File: src/rtl/virtio_mmio_pkg.sv
// +----------------------------------------------------------------------------+
// | Module      : virtio_mmio_pkg                                              |
// | Description : Shared constants, register offsets, response codes and the   |
// |               bus-handshake state encoding for the virtio-MMIO register    |
// |               block and its AXI4-Lite front end.                           |
// | Revision    : 1.0  initial release                                         |
// +----------------------------------------------------------------------------+
`default_nettype none

package virtio_mmio_pkg;

  // Register offsets (only addr[7:0] is decoded)
  localparam logic [7:0] OFS_MAGIC              = 8'h00;
  localparam logic [7:0] OFS_VERSION            = 8'h04;
  localparam logic [7:0] OFS_DEVICE_ID          = 8'h08;
  localparam logic [7:0] OFS_VENDOR_ID          = 8'h0c;
  localparam logic [7:0] OFS_HOST_FEATURES      = 8'h10;
  localparam logic [7:0] OFS_HOST_FEATURES_SEL  = 8'h14;
  localparam logic [7:0] OFS_GUEST_FEATURES     = 8'h20;
  localparam logic [7:0] OFS_GUEST_FEATURES_SEL = 8'h24;
  localparam logic [7:0] OFS_GUEST_PAGE_SIZE    = 8'h28;
  localparam logic [7:0] OFS_QUEUE_SEL          = 8'h30;
  localparam logic [7:0] OFS_QUEUE_NUM_MAX      = 8'h34;
  localparam logic [7:0] OFS_QUEUE_NUM          = 8'h38;
  localparam logic [7:0] OFS_QUEUE_ALIGN        = 8'h3c;
  localparam logic [7:0] OFS_QUEUE_PFN          = 8'h40;
  localparam logic [7:0] OFS_QUEUE_NOTIFY       = 8'h50;
  localparam logic [7:0] OFS_INTERRUPT_STATUS   = 8'h60;
  localparam logic [7:0] OFS_INTERRUPT_ACK      = 8'h64;
  localparam logic [7:0] OFS_STATUS             = 8'h70;

  // Identification constants ("virt" and "QEMU" in little-endian ASCII)
  localparam logic [31:0] MAGIC_VALUE  = 32'h7472_6976;
  localparam logic [31:0] VENDOR_ID    = 32'h554d_4551;
  localparam logic [31:0] MMIO_VERSION = 32'h0000_0001;

  localparam logic [1:0] RESP_OKAY   = 2'b00;
  localparam logic [1:0] RESP_SLVERR = 2'b10;

  typedef enum logic [1:0] {
    IDLE  = 2'd0,
    RRESP = 2'd1,
    BRESP = 2'd2
  } state_t;

  // Replace the byte lanes of old_val selected by strb with those of data
  function automatic logic [31:0] merge_bytes(input logic [31:0] old_val,
                                              input logic [31:0] data,
                                              input logic [3:0]  strb);
    logic [31:0] res;
    res = old_val;
    for (int b = 0; b < 4; b++) begin
      if (strb[b]) res[8*b +: 8] = data[8*b +: 8];
    end
    return res;
  endfunction

endpackage

`default_nettype wire

File: src/rtl/virtio_axil_frontend.sv
// +----------------------------------------------------------------------------+
// | Module      : virtio_axil_frontend                                         |
// | Description : AXI4-Lite slave handshake engine. Latches AW and W beats     |
// |               independently, issues single-cycle read/write requests to    |
// |               the register file and returns the registered responses.      |
// | Ports       : clk/rstn, AXI4-Lite AW/W/B/AR/R channels (8-bit addresses),  |
// |               o_rd_req/o_rd_addr + i_rd_data/i_rd_err,                     |
// |               o_wr_req/o_wr_addr/o_wr_data/o_wr_strb + i_wr_err            |
// | Revision    : 1.0  initial release                                         |
// +----------------------------------------------------------------------------+
`default_nettype none

module virtio_axil_frontend
  import virtio_mmio_pkg::*;
(
  input  logic        clk,
  input  logic        rstn,
  input  logic [7:0]  i_awaddr,
  input  logic        i_awvalid,
  output logic        o_awready,
  input  logic [31:0] i_wdata,
  input  logic [3:0]  i_wstrb,
  input  logic        i_wvalid,
  output logic        o_wready,
  output logic [1:0]  o_bresp,
  output logic        o_bvalid,
  input  logic        i_bready,
  input  logic [7:0]  i_araddr,
  input  logic        i_arvalid,
  output logic        o_arready,
  output logic [31:0] o_rdata,
  output logic [1:0]  o_rresp,
  output logic        o_rvalid,
  input  logic        i_rready,
  output logic        o_rd_req,
  output logic [7:0]  o_rd_addr,
  input  logic [31:0] i_rd_data,
  input  logic        i_rd_err,
  output logic        o_wr_req,
  output logic [7:0]  o_wr_addr,
  output logic [31:0] o_wr_data,
  output logic [3:0]  o_wr_strb,
  input  logic        i_wr_err
);

  state_t      r_state;
  state_t      w_state_nxt;
  logic        r_aw_held;
  logic        r_w_held;
  logic [7:0]  r_awaddr;
  logic [31:0] r_wdata;
  logic [3:0]  r_wstrb;
  logic [31:0] r_rdata;
  logic [1:0]  r_rresp;
  logic [1:0]  r_bresp;

  logic w_ar_fire;
  logic w_aw_fire;
  logic w_w_fire;
  logic w_wr_go;
  logic w_b_done;

  assign w_ar_fire = (r_state == IDLE) && i_arvalid;
  assign w_aw_fire = i_awvalid && !r_aw_held;
  assign w_w_fire  = i_wvalid && !r_w_held;
  // A pending read takes the slot; the held write simply waits in its latches
  assign w_wr_go   = (r_state == IDLE) && r_aw_held && r_w_held && !i_arvalid;
  assign w_b_done  = (r_state == BRESP) && i_bready;

  always_comb begin
    w_state_nxt = r_state;
    case (r_state)
      IDLE: begin
        if (i_arvalid)                   w_state_nxt = RRESP;
        else if (r_aw_held && r_w_held)  w_state_nxt = BRESP;
      end
      RRESP:   if (i_rready) w_state_nxt = IDLE;
      BRESP:   if (i_bready) w_state_nxt = IDLE;
      default: w_state_nxt = IDLE;
    endcase
  end

  always_ff @(posedge clk or negedge rstn) begin
    if (!rstn) begin
      r_state   <= IDLE;
      r_aw_held <= 1'b0;
      r_w_held  <= 1'b0;
      r_awaddr  <= '0;
      r_wdata   <= '0;
      r_wstrb   <= '0;
      r_rdata   <= '0;
      r_rresp   <= RESP_OKAY;
      r_bresp   <= RESP_OKAY;
    end else begin
      r_state <= w_state_nxt;

      // Latches stay full through the B phase so ready only reopens afterwards
      if (w_aw_fire) begin
        r_aw_held <= 1'b1;
        r_awaddr  <= i_awaddr;
      end else if (w_b_done) begin
        r_aw_held <= 1'b0;
      end

      if (w_w_fire) begin
        r_w_held <= 1'b1;
        r_wdata  <= i_wdata;
        r_wstrb  <= i_wstrb;
      end else if (w_b_done) begin
        r_w_held <= 1'b0;
      end

      if (w_ar_fire) begin
        r_rdata <= i_rd_err ? 32'h0 : i_rd_data;
        r_rresp <= i_rd_err ? RESP_SLVERR : RESP_OKAY;
      end

      if (w_wr_go) begin
        r_bresp <= i_wr_err ? RESP_SLVERR : RESP_OKAY;
      end
    end
  end

  assign o_awready = !r_aw_held;
  assign o_wready  = !r_w_held;
  assign o_arready = (r_state == IDLE);
  assign o_rvalid  = (r_state == RRESP);
  assign o_bvalid  = (r_state == BRESP);
  assign o_rdata   = r_rdata;
  assign o_rresp   = r_rresp;
  assign o_bresp   = r_bresp;

  assign o_rd_req  = w_ar_fire;
  assign o_rd_addr = i_araddr;
  assign o_wr_req  = w_wr_go;
  assign o_wr_addr = r_awaddr;
  assign o_wr_data = r_wdata;
  assign o_wr_strb = r_wstrb;

endmodule

`default_nettype wire

File: src/rtl/virtio_mmio_regs.sv
// +----------------------------------------------------------------------------+
// | Module      : virtio_mmio_regs                                             |
// | Description : Legacy (version 1) virtio-MMIO register block behind an      |
// |               AXI4-Lite slave. Holds device/queue registers, interrupt     |
// |               status, and produces notify / device-reset pulses.           |
// | Ports       : clk/rstn, AXI4-Lite slave (axi_*), irq_set[1:0] in, irq out, |
// |               notify_valid/notify_queue, device_reset, guest_page_size,    |
// |               queue_{pfn,num,align}_flat (queue i at [32i+31:32i])         |
// | Revision    : 1.0  initial release                                         |
// +----------------------------------------------------------------------------+
`default_nettype none

module virtio_mmio_regs
  import virtio_mmio_pkg::*;
#(
  parameter int          NUM_QUEUES    = 1,
  parameter int          QUEUE_NUM_MAX = 8,
  parameter int          DEVICE_ID     = 2,
  parameter logic [31:0] HOST_FEATURES = 32'h0
) (
  input  logic                      clk,
  input  logic                      rstn,
  input  logic [31:0]               axi_awaddr,
  input  logic                      axi_awvalid,
  output logic                      axi_awready,
  input  logic [2:0]                axi_awprot,
  input  logic [31:0]               axi_wdata,
  input  logic [3:0]                axi_wstrb,
  input  logic                      axi_wvalid,
  output logic                      axi_wready,
  output logic [1:0]                axi_bresp,
  output logic                      axi_bvalid,
  input  logic                      axi_bready,
  input  logic [31:0]               axi_araddr,
  input  logic                      axi_arvalid,
  output logic                      axi_arready,
  input  logic [2:0]                axi_arprot,
  output logic [31:0]               axi_rdata,
  output logic [1:0]                axi_rresp,
  output logic                      axi_rvalid,
  input  logic                      axi_rready,
  input  logic [1:0]                irq_set,
  output logic                      irq,
  output logic                      notify_valid,
  output logic [2:0]                notify_queue,
  output logic                      device_reset,
  output logic [31:0]               guest_page_size,
  output logic [32*NUM_QUEUES-1:0]  queue_pfn_flat,
  output logic [32*NUM_QUEUES-1:0]  queue_num_flat,
  output logic [32*NUM_QUEUES-1:0]  queue_align_flat
);

  // Protection bits and the upper address bits carry no meaning here
  logic w_unused_ok;
  assign w_unused_ok = &{1'b0, axi_awprot, axi_arprot,
                         axi_awaddr[31:8], axi_araddr[31:8]};

  logic        w_rd_req;
  logic [7:0]  w_rd_addr;
  logic [31:0] w_rd_data;
  logic        w_rd_err;
  logic        w_wr_req;
  logic [7:0]  w_wr_addr;
  logic [31:0] w_wr_data;
  logic [3:0]  w_wr_strb;
  logic        w_wr_err;

  virtio_axil_frontend u_frontend (
    .clk       (clk),
    .rstn      (rstn),
    .i_awaddr  (axi_awaddr[7:0]),
    .i_awvalid (axi_awvalid),
    .o_awready (axi_awready),
    .i_wdata   (axi_wdata),
    .i_wstrb   (axi_wstrb),
    .i_wvalid  (axi_wvalid),
    .o_wready  (axi_wready),
    .o_bresp   (axi_bresp),
    .o_bvalid  (axi_bvalid),
    .i_bready  (axi_bready),
    .i_araddr  (axi_araddr[7:0]),
    .i_arvalid (axi_arvalid),
    .o_arready (axi_arready),
    .o_rdata   (axi_rdata),
    .o_rresp   (axi_rresp),
    .o_rvalid  (axi_rvalid),
    .i_rready  (axi_rready),
    .o_rd_req  (w_rd_req),
    .o_rd_addr (w_rd_addr),
    .i_rd_data (w_rd_data),
    .i_rd_err  (w_rd_err),
    .o_wr_req  (w_wr_req),
    .o_wr_addr (w_wr_addr),
    .o_wr_data (w_wr_data),
    .o_wr_strb (w_wr_strb),
    .i_wr_err  (w_wr_err)
  );

  logic [31:0] r_host_features_sel;
  logic [31:0] r_guest_features;
  logic [31:0] r_guest_features_sel;
  logic [31:0] r_guest_page_size;
  logic [31:0] r_queue_sel;
  logic [1:0]  r_int_status;
  logic [31:0] r_status;
  logic        r_notify_valid;
  logic [2:0]  r_notify_queue;
  logic        r_device_reset;

  logic        w_sel_ok;
  logic        w_wr_ok;
  logic        w_any_strb;
  logic [31:0] w_wr_val;
  logic        w_q_wr;
  logic        w_dev_reset;
  logic        w_notify;
  logic [1:0]  w_ack;
  logic [31:0] w_status_new;

  assign w_sel_ok   = (r_queue_sel < 32'(NUM_QUEUES));
  assign w_wr_ok    = w_wr_req && !w_wr_err;
  assign w_any_strb = |w_wr_strb;
  // Write data with unstrobed lanes forced to zero (notify / ack operands)
  assign w_wr_val   = merge_bytes(32'h0, w_wr_data, w_wr_strb);

  assign w_status_new = merge_bytes(r_status, w_wr_data, w_wr_strb);
  assign w_dev_reset  = w_wr_ok && (w_wr_addr == OFS_STATUS) && w_any_strb &&
                        (w_status_new == 32'h0);
  assign w_q_wr       = w_wr_ok && w_sel_ok &&
                        ((w_wr_addr == OFS_QUEUE_NUM) ||
                         (w_wr_addr == OFS_QUEUE_ALIGN) ||
                         (w_wr_addr == OFS_QUEUE_PFN));
  assign w_notify     = w_wr_ok && (w_wr_addr == OFS_QUEUE_NOTIFY) && w_any_strb &&
                        (w_wr_val < 32'(NUM_QUEUES));
  assign w_ack        = (w_wr_ok && (w_wr_addr == OFS_INTERRUPT_ACK)) ? w_wr_val[1:0] : 2'b00;

  always_comb begin
    w_wr_err = 1'b1;
    case (w_wr_addr)
      OFS_HOST_FEATURES_SEL, OFS_GUEST_FEATURES, OFS_GUEST_FEATURES_SEL,
      OFS_GUEST_PAGE_SIZE, OFS_QUEUE_SEL, OFS_QUEUE_NUM, OFS_QUEUE_ALIGN,
      OFS_QUEUE_PFN, OFS_QUEUE_NOTIFY, OFS_INTERRUPT_ACK, OFS_STATUS:
        w_wr_err = 1'b0;
      default: w_wr_err = 1'b1;
    endcase
  end

  always_ff @(posedge clk or negedge rstn) begin
    if (!rstn) begin
      r_host_features_sel  <= '0;
      r_guest_features     <= '0;
      r_guest_features_sel <= '0;
      r_guest_page_size    <= '0;
      r_queue_sel          <= '0;
      r_int_status         <= '0;
      r_status             <= '0;
      r_notify_valid       <= 1'b0;
      r_notify_queue       <= '0;
      r_device_reset       <= 1'b0;
    end else begin
      r_notify_valid <= w_notify;
      r_device_reset <= w_dev_reset;
      if (w_notify) r_notify_queue <= w_wr_val[2:0];

      // A new set in the same cycle as its ack survives
      if (w_dev_reset) r_int_status <= irq_set;
      else             r_int_status <= (r_int_status & ~w_ack) | irq_set;

      if (w_dev_reset) begin
        // Page size is deliberately kept across a driver-initiated reset
        r_host_features_sel  <= '0;
        r_guest_features     <= '0;
        r_guest_features_sel <= '0;
        r_queue_sel          <= '0;
        r_status             <= '0;
      end else if (w_wr_ok) begin
        case (w_wr_addr)
          OFS_HOST_FEATURES_SEL:  r_host_features_sel  <= merge_bytes(r_host_features_sel, w_wr_data, w_wr_strb);
          OFS_GUEST_FEATURES:     r_guest_features     <= merge_bytes(r_guest_features, w_wr_data, w_wr_strb);
          OFS_GUEST_FEATURES_SEL: r_guest_features_sel <= merge_bytes(r_guest_features_sel, w_wr_data, w_wr_strb);
          OFS_GUEST_PAGE_SIZE:    r_guest_page_size    <= merge_bytes(r_guest_page_size, w_wr_data, w_wr_strb);
          OFS_QUEUE_SEL:          r_queue_sel          <= merge_bytes(r_queue_sel, w_wr_data, w_wr_strb);
          OFS_STATUS:             r_status             <= w_status_new;
          default: ;
        endcase
      end
    end
  end

  for (genvar i = 0; i < NUM_QUEUES; i++) begin : g_queue
    logic [31:0] r_num;
    logic [31:0] r_align;
    logic [31:0] r_pfn;

    always_ff @(posedge clk or negedge rstn) begin
      if (!rstn) begin
        r_num   <= '0;
        r_align <= '0;
        r_pfn   <= '0;
      end else if (w_dev_reset) begin
        r_num   <= '0;
        r_align <= '0;
        r_pfn   <= '0;
      end else if (w_q_wr && (r_queue_sel == 32'(i))) begin
        case (w_wr_addr)
          OFS_QUEUE_NUM:   r_num   <= merge_bytes(r_num, w_wr_data, w_wr_strb);
          OFS_QUEUE_ALIGN: r_align <= merge_bytes(r_align, w_wr_data, w_wr_strb);
          OFS_QUEUE_PFN:   r_pfn   <= merge_bytes(r_pfn, w_wr_data, w_wr_strb);
          default: ;
        endcase
      end
    end

    assign queue_num_flat[32*i +: 32]   = r_num;
    assign queue_align_flat[32*i +: 32] = r_align;
    assign queue_pfn_flat[32*i +: 32]   = r_pfn;
  end

  // Selected-queue view; stays zero when queue_sel is out of range
  logic [31:0] w_sel_num;
  logic [31:0] w_sel_align;
  logic [31:0] w_sel_pfn;

  always_comb begin
    w_sel_num   = '0;
    w_sel_align = '0;
    w_sel_pfn   = '0;
    for (int i = 0; i < NUM_QUEUES; i++) begin
      if (r_queue_sel == 32'(i)) begin
        w_sel_num   = queue_num_flat[32*i +: 32];
        w_sel_align = queue_align_flat[32*i +: 32];
        w_sel_pfn   = queue_pfn_flat[32*i +: 32];
      end
    end
  end

  always_comb begin
    w_rd_data = '0;
    w_rd_err  = 1'b0;
    case (w_rd_addr)
      OFS_MAGIC:              w_rd_data = MAGIC_VALUE;
      OFS_VERSION:            w_rd_data = MMIO_VERSION;
      OFS_DEVICE_ID:          w_rd_data = 32'(DEVICE_ID);
      OFS_VENDOR_ID:          w_rd_data = VENDOR_ID;
      OFS_HOST_FEATURES:      w_rd_data = (r_host_features_sel == 32'h0) ? HOST_FEATURES : 32'h0;
      OFS_HOST_FEATURES_SEL:  w_rd_data = r_host_features_sel;
      OFS_GUEST_FEATURES:     w_rd_data = r_guest_features;
      OFS_GUEST_FEATURES_SEL: w_rd_data = r_guest_features_sel;
      OFS_GUEST_PAGE_SIZE:    w_rd_data = r_guest_page_size;
      OFS_QUEUE_SEL:          w_rd_data = r_queue_sel;
      OFS_QUEUE_NUM_MAX:      w_rd_data = w_sel_ok ? 32'(QUEUE_NUM_MAX) : 32'h0;
      OFS_QUEUE_NUM:          w_rd_data = w_sel_num;
      OFS_QUEUE_ALIGN:        w_rd_data = w_sel_align;
      OFS_QUEUE_PFN:          w_rd_data = w_sel_pfn;
      OFS_INTERRUPT_STATUS:   w_rd_data = {30'h0, r_int_status};
      OFS_STATUS:             w_rd_data = r_status;
      default:                w_rd_err  = 1'b1;
    endcase
  end

  assign irq             = |r_int_status;
  assign notify_valid    = r_notify_valid;
  assign notify_queue    = r_notify_queue;
  assign device_reset    = r_device_reset;
  assign guest_page_size = r_guest_page_size;

endmodule

`default_nettype wire

File: config.mk
export PLATFORM = ihp-sg13g2
export DESIGN_NAME = virtio_mmio_regs
export DESIGN_NICKNAME = d
export VERILOG_FILES = /design/src/rtl/virtio_mmio_pkg.sv /design/src/rtl/virtio_axil_frontend.sv /design/src/rtl/virtio_mmio_regs.sv
export SDC_FILE = /design/constraint.sdc
export NUM_CORES = 1
export LEC_CHECK = 0
export ABC_CLOCK_PERIOD_IN_PS = 1350
export BUFFER_PORTS_ARGS = -buffer_cell sg13g2_buf_2
export CAP_MARGIN = 20
export CORE_UTILIZATION = 52
export DETAILED_ROUTE_END_ITERATION = 7
export PLACE_DENSITY = 0.84
export SLEW_MARGIN = 25
export SYNTH_ARGS = -nofsm -noshare
export SYNTH_HDL_FRONTEND = slang
export SYNTH_SLANG_ARGS = --single-unit
File: constraint.sdc
create_clock -name clk -period 1.35 [get_ports clk]
set_input_delay 0.135 -clock clk [delete_from_list [all_inputs] [get_ports clk]]
set_output_delay 0.135 -clock clk [all_outputs]
set_load 0.02 [all_outputs]
After elaboration in Yosys (flattened, before gate mapping) --
Index checks and enable logic that the tools add are counted.
Word-level totals: bits in registers 379, bits of input ports 115, output and inout port bits 175, logic and storage cells 219
Cells by class: magnitude comparators 2, eq/ne operators 31, muxes and demuxes 54, bitwise gates (word level) 4, reduce and logical (&&, ||, !) cells 82
Operators with widths (count):
- 32-bit 2-to-1 mux | 28
- 32-bit case mux with 15 select lines | 1
- 8-bit by 6-bit equality test with 1-bit output, second input constant | 13
- 8-bit 2-to-1 mux | 12
- 3-bit AND reduction | 29
- 32-bit logical NOT | 2
- 32-bit by 1-bit less-than comparator with 1-bit output, second input constant | 2
- 8-bit by 7-bit equality test with 1-bit output, second input constant | 7
- 2-bit nonzero test | 16
- 8-bit by 5-bit equality test with 1-bit output, second input constant | 3
- 1-bit logical AND | 19
- 8-bit by 4-bit equality test with 1-bit output, second input constant | 2
- 2-bit 2-to-1 mux | 8
- 4-bit AND reduction | 4
- 16-bit OR reduction | 1
- 11-bit OR reduction | 1
- 8-bit by 3-bit equality test with 1-bit output, second input constant | 1
- 8-bit logical NOT | 1
- 2-bit case mux with 3 select lines | 1
- 4-bit 2-to-1 mux | 1
- 2-bit by 1-bit inequality test with 1-bit output, second input constant | 2
- 4-bit OR reduction | 1
- 1-bit logical NOT | 3
- 1-bit 2-to-1 mux | 3
- 11 further kinds | 12

Longest topological paths before layout --
Gate-level depths: netlist of the first run.
depth in word-level cells 11, gate-level depth with buffers 11, depth with buffers taken out 6

By module --
From an unflattened synthesis of the first run, not the netlist that was laid out.
Unflattened totals: cell total of the unflattened synthesis 1946, area, all modules 35452.2 sq um
Modules (own cells, without submodules):
- virtio_mmio_regs | times used 1, cells each 1712, area each 29176.2 sq um, sequential area each 14451.7 sq um
- virtio_axil_frontend | times used 1, cells each 234, area each 6276.0 sq um, sequential area each 4017.1 sq um

Worst setup path before layout of the first run --
Ideal clock, no wire load.
path type flip-flop to flip-flop, start point register u_frontend.r_awaddr[6], in the netlist u_frontend.o_wr_addr[6], end point register r_guest_features[10], setup time 0.127 ns, arrival time 1.376 ns, data required time 1.223 ns, path slack -0.153 ns, cell stages (with the launch flop) 11, buffers on the path 4, clock period less this slack 1.503 ns, cells stage by stage dfrbpq_1 -> buf_1 -> nor2b_1 -> mux2_1 -> nor4_1 -> a21o_1 -> buf_1 -> buf_4 -> buf_2 -> mux2_1 -> o21ai_1
On the way: longest elaborated chain between the ends 8, elaborated cells on any way between the ends 21, classes of those cells eq/ne (11); mux (1); reduce/logical (9)
Ends and longest elaborated chain:
- start, declared | RTL line virtio_axil_frontend.sv:50 | logic [7:0] r_awaddr;
- start signal, assigned | RTL line virtio_axil_frontend.sv:100 | r_awaddr <= i_awaddr;
- 8-bit by 7-bit equality test with 1-bit output, or another cell as far along | RTL line virtio_mmio_regs.sv:127, virtio_mmio_regs.sv:139
- 11-bit OR reduction | RTL line virtio_mmio_regs.sv:139 | case (w_wr_addr)
- 1-bit logical AND | RTL line virtio_mmio_regs.sv:121 | assign w_wr_ok = w_wr_req && !w_wr_err;
- 1-bit logical AND (3 in series) | RTL line virtio_mmio_regs.sv:127 | assign w_dev_reset = w_wr_ok && (w_wr_addr == OFS_STATUS) && w_any_strb &&
- 2-bit nonzero test (no line)
- 3-bit AND reduction (no line)
- end signal, assigned | RTL line virtio_mmio_regs.sv:179 | OFS_GUEST_FEATURES: r_guest_features <= merge_bytes(r_guest_features, w_wr_data, w_wr_strb);
- end, declared | RTL line virtio_mmio_regs.sv:100 | logic [31:0] r_guest_features;
Several ways; a longest one is shown, not always the timed one. A chain may end at the register's enable or synchronous reset.

Worst setup path in the final report of the first run --
start point register r_status[27], end point register r_guest_features[31]
On the way: longest elaborated chain between the ends 5, elaborated cells on any way between the ends 8, classes of those cells mux (2); reduce/logical (6)
Ends and longest elaborated chain:
- start, declared | RTL line virtio_mmio_regs.sv:105 | logic [31:0] r_status;
- start signal, assigned | RTL line virtio_mmio_regs.sv:183 | OFS_STATUS: r_status <= w_status_new;
- 8-bit 2-to-1 mux (*) | RTL line virtio_mmio_pkg.sv:53 | if (strb[b]) res[8*b +: 8] = data[8*b +: 8];
- 32-bit logical NOT (*) | RTL line virtio_mmio_regs.sv:128 | (w_status_new == 32'h0);
- 1-bit logical AND (*) | RTL line virtio_mmio_regs.sv:127
- 2-bit nonzero test (no line)
- 3-bit AND reduction (no line)
Every way passes the cells marked *; elsewhere a longest branch is shown, timed or not.

==> flow_summary.ini, run 1 <==
[sta]
whs_ns = 0.0502
worst-slew-pin-transition_ns = 0.337
finalClockSkew_ns = 0.0133
fin_ws_ns = -0.398
grt_setup_unrepaired = yes
hold_viol = 0
fanout_violations = 0
timing_max_transition_violations_final = 0
worst_rel_slew_slack_pct = 86.6
clock.fmax_ghz = 0.572
finalSetupViolations = 292
period_needed_ns = 1.75
final_worst_path_cycle_share_pct = 129

[setup_path]
cpMostUsedCell = sg13g2_buf_16
critical_path.cell_chain = nor4_1, buf_2, mux2_1, nand3_1, or3_1, nor2_2, buf_8, buf_16, buf_16, buf_16, o21ai_1
sort_of_element_at_the_start_of_the_critical_path = register
timing.critical_path.slowest_stage_cell = sg13g2_nor4_1
cp-end-kind = register
required_ns = 1.55
cp_max_fo = 8
arrival_ns = 1.95
timing.setup.critical_path_class = reg2reg
critical-path-max-stage-delay_ns = 0.21

[logic_synthesis]
synth_sequential_area_ratio_pct = 51.3
syn-cell-area_sq_mm = 0.0360
postSynthRegisterBits = 377
synth_cells = 2087
synth_area_per_cell_sq_um = 17.2
postSynth.topFlopCell = sg13g2_dfrbpq_1
area_fraction_of_the_dominant_cell_type_after_synthesis_pct = 51.3
synthDominantAreaCellType = sg13g2_dfrbpq_1
synthesis.yosys.warnings = 1
synth.distinct_cells = 32
synth.area.top_cells = sg13g2_dfrbpq_1, sg13g2_mux2_1, sg13g2_nand2_1

[run_status]
failed_checks = negative setup slack
run_status = finished, violations left

[final_layout]
num-nets-final = 2877
area_growth_pct = 32.5
n_antenna_cell = 0
post-route-cell-area_sq_mm = 0.0477
post_route_cells_drive_above_1_share_pct = 25.5
fin_cells = 2762

[placed_design]
standard_cell_area_after_detailed_placement_sq_mm = 0.0422
post-dp-hpwl_um = 75500
dp_cells = 2625
post-place-ws_ns = -0.395
routabilityCongestion = 0.554
placement.io_buffers = 233

[floorplan]
placementRows = 69
floorplan.die.width_um = 298
fp.coreArea_sq_mm = 0.0685
initial_core_util_pct = 52.6
floorplan.tapcells = 0
fp.dieH_um = 298
total_die_area_sq_mm = 0.0889
floorplan.io_pins = 290

[pwr]
relative_contribution_of_the_clock_network_to_total_power_pct = 27.0
total_leakage_power_uw = 1.83
swShare_pct = 26.0
power_uw = 33900
share_of_total_power_in_sequential_cells_pct = 50.9
vdd.ir_drop.worst_uv = 17800
internal_power_uw = 25100
power_switching_uw = 8820
power_density_mw_per_mm2 = 712
power.share.combinational_pct = 22.1

[clock_network]
cts_root_buf = sg13g2_buf_8
cts_buffers = 57
path_clk_slew_ns = 0.03
cts-htree-levels = 3
clock_sink_count = 377
bufs_on_longest_clock_path = 3
worstSkewPairLatency_ns = 0.34
tritoncts = built

[detailed_routing]
routed_wl_um = 112000
route.vias.total = 20692
number_of_nets_with_antenna_violations_after_routing = 0
post_drt_wl_per_cell_um = 40.6
vias_per_cell = 7.49
first_pass_drt_iterations = 6
remaining_drc_errors = 0
drt_iter0_markers = 2672

[grt]
number_of_global_route_vias_before_repair = 19189
globalRouteOverflowTotal = 0
grt_pass1_wl_um = 155000
gr-usage-all-layers_pct = 15.1
grt_start_max_net_pins = 9
number_of_antenna_violations_at_the_first_check_in_global_routing = 0

[job]
timing.max_cap.violations = 0

[hold_path]
hold_path_class = in2reg
[timing repair]
item	CTS	global route
setup buffers	29	15
endpoints found under the hold margin	46	2
cloned	0	0
hold buffers	46	2
pin swaps	90	55
resized for setup	134	103
endpoints found under the setup margin	300	327
[path summary, 6_finish.rpt]
kind / start / end / slack (ns) / cells after the start
min in group asynchronous: rstn / r_host_features_sel[23]$_DFFE_PN0P_ / 0.30 / 2
max in group asynchronous: rstn / guest_page_size[0]$_DFFE_PN0P_ / 0.28 / 6
setup reg to reg: r_status[27]$_DFFE_PN0P_ / r_guest_features[31]$_DFFE_PN0P_ / -0.40 / 11
setup / recovery: r_status[27]$_DFFE_PN0P_ / r_guest_features[31]$_DFFE_PN0P_ / -0.40 / 11
hold reg to reg: notify_queue[0]$_DFFE_PN0P_ / notify_queue[0]$_DFFE_PN0P_ / 0.28 / 1
hold / removal: axi_araddr[2] / u_frontend.o_rresp[1]$_DFFE_PN0P_ / 0.05 / 3
[critical path, delay by kind of cell (launching register included)]
family | cells | cell delay (ns)
compound gates | 1 | 0.08
buf+inv | 5 | 0.53
flops | 1 | 0.19
mux | 1 | 0.14
simple gates | 4 | 0.67
[cell type report]
cell class / instances / area [sq um]
Fill cell: 2609 / 20800
Inverter: 108 / 590
Timing Repair Buffer: 848 / 10600
Multi-Input combinational cell: 1368 / 15500
Tie cell: 2 / 14.5
Sequential cell: 377 / 18500
Clock inverter: 1 / 5.44
Clock buffer: 58 / 2430
[placed cells by master, fill, tap and decap left out, types with 9 or more instances in the layout]
cell type	count
sg13g2_nand2b_1	41
sg13g2_nor2b_1	18
sg13g2_nand4_1	9
sg13g2_and2_1	82
sg13g2_dlygate4sd3_1	48
sg13g2_nor3_1	16
sg13g2_nand3_1	60
sg13g2_a21oi_2	69
sg13g2_a221oi_1	16
sg13g2_a21o_1	49
sg13g2_nand2_2	19
sg13g2_and3_1	15
sg13g2_a22oi_1	147
sg13g2_inv_1	108
sg13g2_nand2_1	296
sg13g2_nor4_1	13
sg13g2_buf_2	325
sg13g2_nor2_2	15
sg13g2_buf_4	30
sg13g2_buf_16	93
sg13g2_dfrbpq_1	362
sg13g2_buf_1	305
sg13g2_nor2_1	20
sg13g2_dfrbpq_2	15
sg13g2_buf_8	105
sg13g2_mux2_1	248
sg13g2_a21oi_1	21
sg13g2_nor4_2	16
sg13g2_o21ai_1	160
[state kept, by name (all words and copies together), names as in the netlist, 32 cells and up]
name / cells
guest_page_size: 32
queue_align_flat: 32
queue_num_flat: 32
queue_pfn_flat: 32
r_guest_features: 32
r_guest_features_sel: 32
r_host_features_sel: 32
r_queue_sel: 32
r_status: 32
u_frontend.o_rdata: 32
u_frontend.o_wr_data: 32
[per-layer routing]
| layer | part of all wire, % | GRT usage (%) | wire length [um] |
|---|---|---|---|
| Metal2 | 44 | 37.1 | 49700 |
| Metal3 | 41 | 22.7 | 46100 |
| Metal4 | 14 | 2.19 | 15600 |
| Metal5 | 0.65 | 0.0734 | 728 |
[cell families (layout without fill, tap and decap cells)]
logic type | after synthesis | after routing | synth area share (%)
buffers and inverters | 341 | 1015 | 7.56
other | 1 | 2 | 0.0202
muxes | 248 | 248 | 12.5
AOI/OAI and AO/OA | 463 | 463 | 13.1
DFF | 377 | 377 | 51.3
and+or+nand+nor | 657 | 657 | 15.5
[per-stage QoR]
step | utilization (%) | setup TNS [ns]
3_3_place_gp | 61.5 | -45.30
6_report | 69.6 | -78.83
3_5_place_dp | 61.6 | -53.74
2_1_floorplan | - | -12.69
5_1_grt | 69.6 | -89.91
4_1_cts | 68.5 | -38.30
[synth_stat cells (4+ instances only)]
library cell and number:
sg13g2_nand4_1 9, sg13g2_nor4_1 26, sg13g2_a221oi_1 16, sg13g2_and2_1 85, sg13g2_or4_1 5, sg13g2_buf_4 12
sg13g2_a21oi_1 90, sg13g2_and3_1 15, sg13g2_a21o_1 50, sg13g2_or2_1 8, sg13g2_or3_1 4, sg13g2_nor2b_1 20
sg13g2_buf_1 174, sg13g2_mux2_1 248, sg13g2_buf_8 16, sg13g2_nor3_1 24, sg13g2_inv_1 108, sg13g2_nand2b_1 41
sg13g2_o21ai_1 160, sg13g2_buf_2 30, sg13g2_a22oi_1 147, sg13g2_nand3_1 60, sg13g2_dfrbpq_1 377, sg13g2_nand2_1 315
sg13g2_nor2_1 32, sg13g2_and4_1 4
[power by group through the flow]
stage / clock, uW / sequential, uW / combinational, uW
final: 9160 / 17300 / 7510
after detailed placement: 0 / 17300 / 6780
after global routing: 9450 / 17400 / 7910
after CTS: 8970 / 17200 / 7000
after global placement: 0 / 17300 / 6570
after floorplan: 0 / 17400 / 3290
(Power assumes the default switching activity.)
==> inputs of run 2 (changes only) <==
==> constraint.sdc (replaced) <==
create_clock -name clk -period 1.35 [get_ports clk]
set_input_delay 0.27 -clock clk [delete_from_list [all_inputs] [get_ports clk]]
set_output_delay 0.27 -clock clk [all_outputs]
set_load 0.02 [all_outputs]
==> flow_summary.ini, run 2 (synthesized netlist as in run 1, its figures left out) <==
[placed_design]
post-dp-hpwl_um = 76500
routabilityCongestion = 0.541
dp_cells = 2657
post-place-ws_ns = -0.510
placement.io_buffers = 233

[sta]
finalSetupViolations = 321
worst-slew-pin-transition_ns = 0.312
whs_ns = 0.0944
fin_ws_ns = -0.402
period_needed_ns = 1.75
timing_max_transition_violations_final = 0
hold_viol = 0
finalClockSkew_ns = 0.0148
grt_setup_unrepaired = yes
clock.fmax_ghz = 0.571
final_worst_path_cycle_share_pct = 130
fanout_violations = 0
worst_rel_slew_slack_pct = 87.6

[detailed_routing]
drt_iter0_markers = 2246
route.vias.total = 20335
first_pass_drt_iterations = 5
number_of_nets_with_antenna_violations_after_routing = 0
remaining_drc_errors = 0
post_drt_wl_per_cell_um = 40.0
routed_wl_um = 110000
vias_per_cell = 7.38

[final_layout]
multiInputGateArea_sq_mm = 0.0156
post_route_cells_drive_above_1_share_pct = 27.0
num-nets-final = 2870
top_library_cells_by_usage_in_the_layout_fill_and_taps_aside = sg13g2_dfrbpq_1, sg13g2_buf_2, sg13g2_buf_1
mostFrequentLayoutCell = sg13g2_dfrbpq_1
n_antenna_cell = 0
fin_cells = 2755
sequential_cell_area_sq_mm = 0.0185
fill_cells = 2699
area_growth_pct = 31.5

[floorplan]
floorplan.die.width_um = 298
initial_core_util_pct = 52.6
floorplan.tapcells = 0
placementRows = 69
floorplan.io_pins = 290
total_die_area_sq_mm = 0.0889
fp.coreArea_sq_mm = 0.0685
fp.dieH_um = 298

[run_status]
failed_checks = negative setup slack
run_status = finished, violations left

[grt]
grt_pass1_wl_um = 155000
grt_start_max_net_pins = 9
globalRouteOverflowTotal = 0
number_of_antenna_violations_at_the_first_check_in_global_routing = 0
number_of_global_route_vias_before_repair = 19162
gr-usage-all-layers_pct = 15.2

[setup_path]
sort_of_element_at_the_start_of_the_critical_path = register
cp-end-kind = register
cp_max_fo = 7
required_ns = 1.56
critical_path.cell_chain = nor4_2, buf_2, nand4_1, buf_4, buf_8, nor4_2, buf_2, buf_8, buf_16, nand3_1, a21oi_2
critical-path-max-stage-delay_ns = 0.19
timing.critical_path.slowest_stage_cell = sg13g2_dfrbpq_2
arrival_ns = 1.97
timing.setup.critical_path_class = reg2reg

[clock_network]
path_clk_slew_ns = 0.03
cts-htree-levels = 3
cts_buffers = 57
clock_sink_count = 377
worstSkewPairLatency_ns = 0.34
tritoncts = built
bufs_on_longest_clock_path = 3
cts_root_buf = sg13g2_buf_8
hold_buffers_post_cts = 0

[pwr]
total_leakage_power_uw = 1.83
power_uw = 33900
power_density_mw_per_mm2 = 716
vdd.ir_drop.worst_uv = 18100

[job]
timing.max_cap.violations = 0

[hold_path]
hold_path_class = in2reg
-- run 2: worst max-delay path, delay by kind of cell (launching register included) --
family,cells,cell delay [ns]
flip-flops,1,0.19
AND/OR/NAND/NOR,4,0.65
buffers and inverters,6,0.69
AO/OA/AOI/OAI,1,0.10
-- run 2: what timing repair did --
item / in CTS / in global routing
resized for setup: 197 / 49
endpoints found under the setup margin: 327 / 327
cloned: 0 / 0
pin swaps: 108 / 77
setup buffers: 36 / 17
-- run 2: metal layers --
layer	wire (um)	track usage, %
Metal2	48700	36.8
Metal3	46700	23.2
Metal4	14000	2.01
Metal5	723	0.274
-- run 2: power breakdown --
group	switching (uW)	internal [uW]	total, uW
clock network	3350	5740	9090
registers	633	16600	17300
logic	4670	2880	7550
total	8660	25200	33900
-- run 2: layout make-up --
class                   instances  area share [%]
tie cells                       2          0.0307
repair buffers                841            21.6
clock buffers                  58            5.14
clock inverters                 1          0.0115
inverters                     108            1.24
multi-input cells            1368            33.0
flip-flops and latches        377            39.0
-- run 2: path summary, 6_finish.rpt --
check	from	endpoint	slack (ns)	cells past startpoint
worst max-delay path	r_queue_sel[19]$_DFFE_PN0P_	queue_pfn_flat[31]$_DFFE_PN0P_	-0.40	11
worst min-delay path	axi_awaddr[4]	u_frontend.o_wr_addr[4]$_DFFE_PN0P_	0.09	3
worst max register to register	r_queue_sel[19]$_DFFE_PN0P_	queue_pfn_flat[31]$_DFFE_PN0P_	-0.40	11
worst min register to register	notify_queue[1]$_DFFE_PN0P_	notify_queue[1]$_DFFE_PN0P_	0.28	1
max in group asynchronous	rstn	guest_page_size[2]$_DFFE_PN0P_	0.58	4
min in group asynchronous	rstn	r_guest_features_sel[1]$_DFFE_PN0P_	0.23	1
-- run 2: through the flow --
stage	util, %	area (sq um)	setup TNS, ns
after global routing	69.1	47400	-99.13
after global placement	62.1	42500	-89.26
after floorplan	-	36800	-14.80
after CTS	68.6	47000	-54.21
final	69.1	47400	-81.01
after detailed placement	62.1	42600	-100.76
==> inputs of run 3 (changes only) <==
Settings changed: ABC_AREA from default to 1, ABC_CLOCK_PERIOD_IN_PS 1350 to 1400, MAX_ROUTING_LAYER from default to Metal4.
Clock period 1.35 ns to 1.4 ns, I/O delays scaled along.
==> flow_summary.ini, run 3 <==
[run_status]
run_status = finished, violations left
failed_checks = negative setup slack

[final_layout]
num-nets-final = 3133
post_route_cells_drive_above_1_share_pct = 27.0
top_library_cells_by_usage_in_the_layout_fill_and_taps_aside = sg13g2_nand2_1, sg13g2_buf_1, sg13g2_dfrbpq_1
fill_cells = 2877
n_antenna_cell = 0
mostFrequentLayoutCell = sg13g2_nand2_1
sequential_cell_area_sq_mm = 0.0185
area_growth_pct = 29.6
multiInputGateArea_sq_mm = 0.0134

[clock_network]
tritoncts = built
worstSkewPairLatency_ns = 0.34
bufs_on_longest_clock_path = 3
hold_buffers_post_cts = 0
cts-htree-levels = 3
clock_sink_count = 377
cts_root_buf = sg13g2_buf_8
path_clk_slew_ns = 0.03
cts_buffers = 57

[sta]
clock.fmax_ghz = 0.561
finalSetupViolations = 297
fanout_violations = 0
final_worst_path_cycle_share_pct = 127
timing_max_transition_violations_final = 0
grt_setup_unrepaired = yes
worst_rel_slew_slack_pct = 86.2
hold_viol = 0
fin_ws_ns = -0.382
worst-slew-pin-transition_ns = 0.347
finalClockSkew_ns = 0.0165
period_needed_ns = 1.78
whs_ns = 0.0978

[setup_path]
critical_path.cell_chain = buf_1, buf_8, o21ai_1, nor2_1, nand2_1, nor3_2, nor2b_2, nand2_2, buf_8, a21oi_2, buf_8, buf_2, nand3_1, nand2_1
required_ns = 1.60
critical-path-max-stage-delay_ns = 0.21
cp-end-kind = register
timing.reg2reg.setup_slack_ns = -0.38
timing.critical_path.slowest_stage_cell = sg13g2_dfrbpq_2
arrival_ns = 1.98
sort_of_element_at_the_start_of_the_critical_path = register
cp_max_fo = 8
cpMostUsedCell = sg13g2_buf_8
timing.setup.critical_path_class = reg2reg

[logic_synthesis]
postSynthRegisterBits = 377
synth.area.top_cells = sg13g2_dfrbpq_1, sg13g2_nand2_1, sg13g2_o21ai_1
synth.distinct_cells = 36
syn-cell-area_sq_mm = 0.0350
synthDominantAreaCellType = sg13g2_dfrbpq_1
synth_cells = 2206
synth_sequential_area_ratio_pct = 52.8
postSynth.topFlopCell = sg13g2_dfrbpq_1
synthesis.yosys.warnings = 1
area_fraction_of_the_dominant_cell_type_after_synthesis_pct = 52.8
leading_post_synthesis_cells_by_instance_count = sg13g2_nand2_1, sg13g2_dfrbpq_1, sg13g2_o21ai_1
post-synth-top-count-cell = sg13g2_nand2_1
synth_area_per_cell_sq_um = 15.9

[grt]
number_of_antenna_violations_at_the_first_check_in_global_routing = 0
globalRouteOverflowTotal = 0
gr-usage-all-layers_pct = 20.6
grt_start_max_net_pins = 9
grt_pass1_wl_um = 149000
number_of_global_route_vias_before_repair = 19270

[placed_design]
placement.io_buffers = 233
routabilityCongestion = 0.744
post-dp-hpwl_um = 80400

[detailed_routing]
number_of_nets_with_antenna_violations_after_routing = 0
remaining_drc_errors = 0
post_drt_wl_per_cell_um = 34.5
drt_iter0_markers = 2014
metal3_length_um = 46800
route.metal4.wl_um = 11700
route.vias.total = 20101
vias_per_cell = 6.66
detail_route.wirelength.metal2_um = 45600
first_pass_drt_iterations = 5
routed_wl_um = 104000

[floorplan]
placementRows = 68
total_die_area_sq_mm = 0.0867
floorplan.tapcells = 0
fp.coreArea_sq_mm = 0.0665
floorplan.die.width_um = 294
fp.dieH_um = 294
floorplan.io_pins = 290
initial_core_util_pct = 52.6

[pwr]
total_leakage_power_uw = 1.74
power_density_mw_per_mm2 = 726
power_uw = 32900
vdd.ir_drop.worst_uv = 20700

[job]
timing.max_cap.violations = 0

[hold_path]
hold_path_class = in2reg
## run 3: repair_timing
item                       CTS  global route
pin swaps                   35            76
gates resized for setup     86           151
gates cloned                 0             0
setup buffers               25            24
setup endpoints to repair  295           319
## run 3: worst paths after layout
check / cells past startpoint / start / end
worst min-delay path: 2 / axi_rready / u_frontend.r_state[0]$_DFFE_PN0P_
max in group asynchronous: 4 / rstn / queue_align_flat[28]$_DFFE_PN0P_
worst min register to register: 1 / notify_queue[1]$_DFFE_PN0P_ / notify_queue[1]$_DFFE_PN0P_
min in group asynchronous: 1 / rstn / u_frontend.o_rresp[1]$_DFFE_PN0P_
worst max-delay path: 14 / u_frontend.o_wr_strb[0]$_DFFE_PN0P_ / r_queue_sel[13]$_DFFE_PN0P_
worst max register to register: 14 / u_frontend.o_wr_strb[0]$_DFFE_PN0P_ / r_queue_sel[13]$_DFFE_PN0P_
## run 3: power by group
group | internal [uW] | switching (uW) | total (uW)
sequential | 16000 | 628 | 16600
clock | 5530 | 3200 | 8730
combinational | 2830 | 4810 | 7630
## run 3: cells by family after synthesis
logic type,count (synthesis),synth area share (%)
flip-flops,377,52.8
buffers and inverters,347,10.4
AO/OA/AOI/OAI,406,11.5
multiplexers,13,0.674
AND/OR/NAND/NOR,1062,24.6
other,1,0.0207
## run 3: stage by stage
stage	util, %	cells	TNS, ns	setup WS (ns)	cell area [sq um]
3_3_place_gp	62.1	2912	-64.52	-0.381	41300
6_report	68.2	3018	-71.84	-0.382	45400
3_5_place_dp	62.1	2913	-77.67	-0.428	41300
5_1_grt	68.2	3018	-102.91	-0.458	45400
4_1_cts	66.8	2997	-45.41	-0.251	44400
2_1_floorplan	-	2207	-10.40	-0.0889	35400
## run 3: metal layers
metal	global-route usage (%)	up-vias	part of all wire [%]
Metal4	2.28	0	11
Metal5	-	-	0
Metal2	34.2	9312	44
Metal3	24.5	1566	45
Metal1	-	9223	-
## run 3: worst max-delay path, delay by kind of cell (launching register included)
kind | cells | cell delay, ns
DFF | 1 | 0.21
AOI/OAI and AO/OA | 2 | 0.21
and+or+nand+nor | 7 | 0.72
buffers and inverters | 5 | 0.52
## run 3: cell type report
class | count | area share [%]
multi-input combinational | 1481 | 29.5
sequential | 377 | 40.8
timing repair buffer | 918 | 21.9
tie | 2 | 0.0320
clock buffer | 58 | 5.37
clock inverter | 1 | 0.0120
inverter | 181 | 2.45
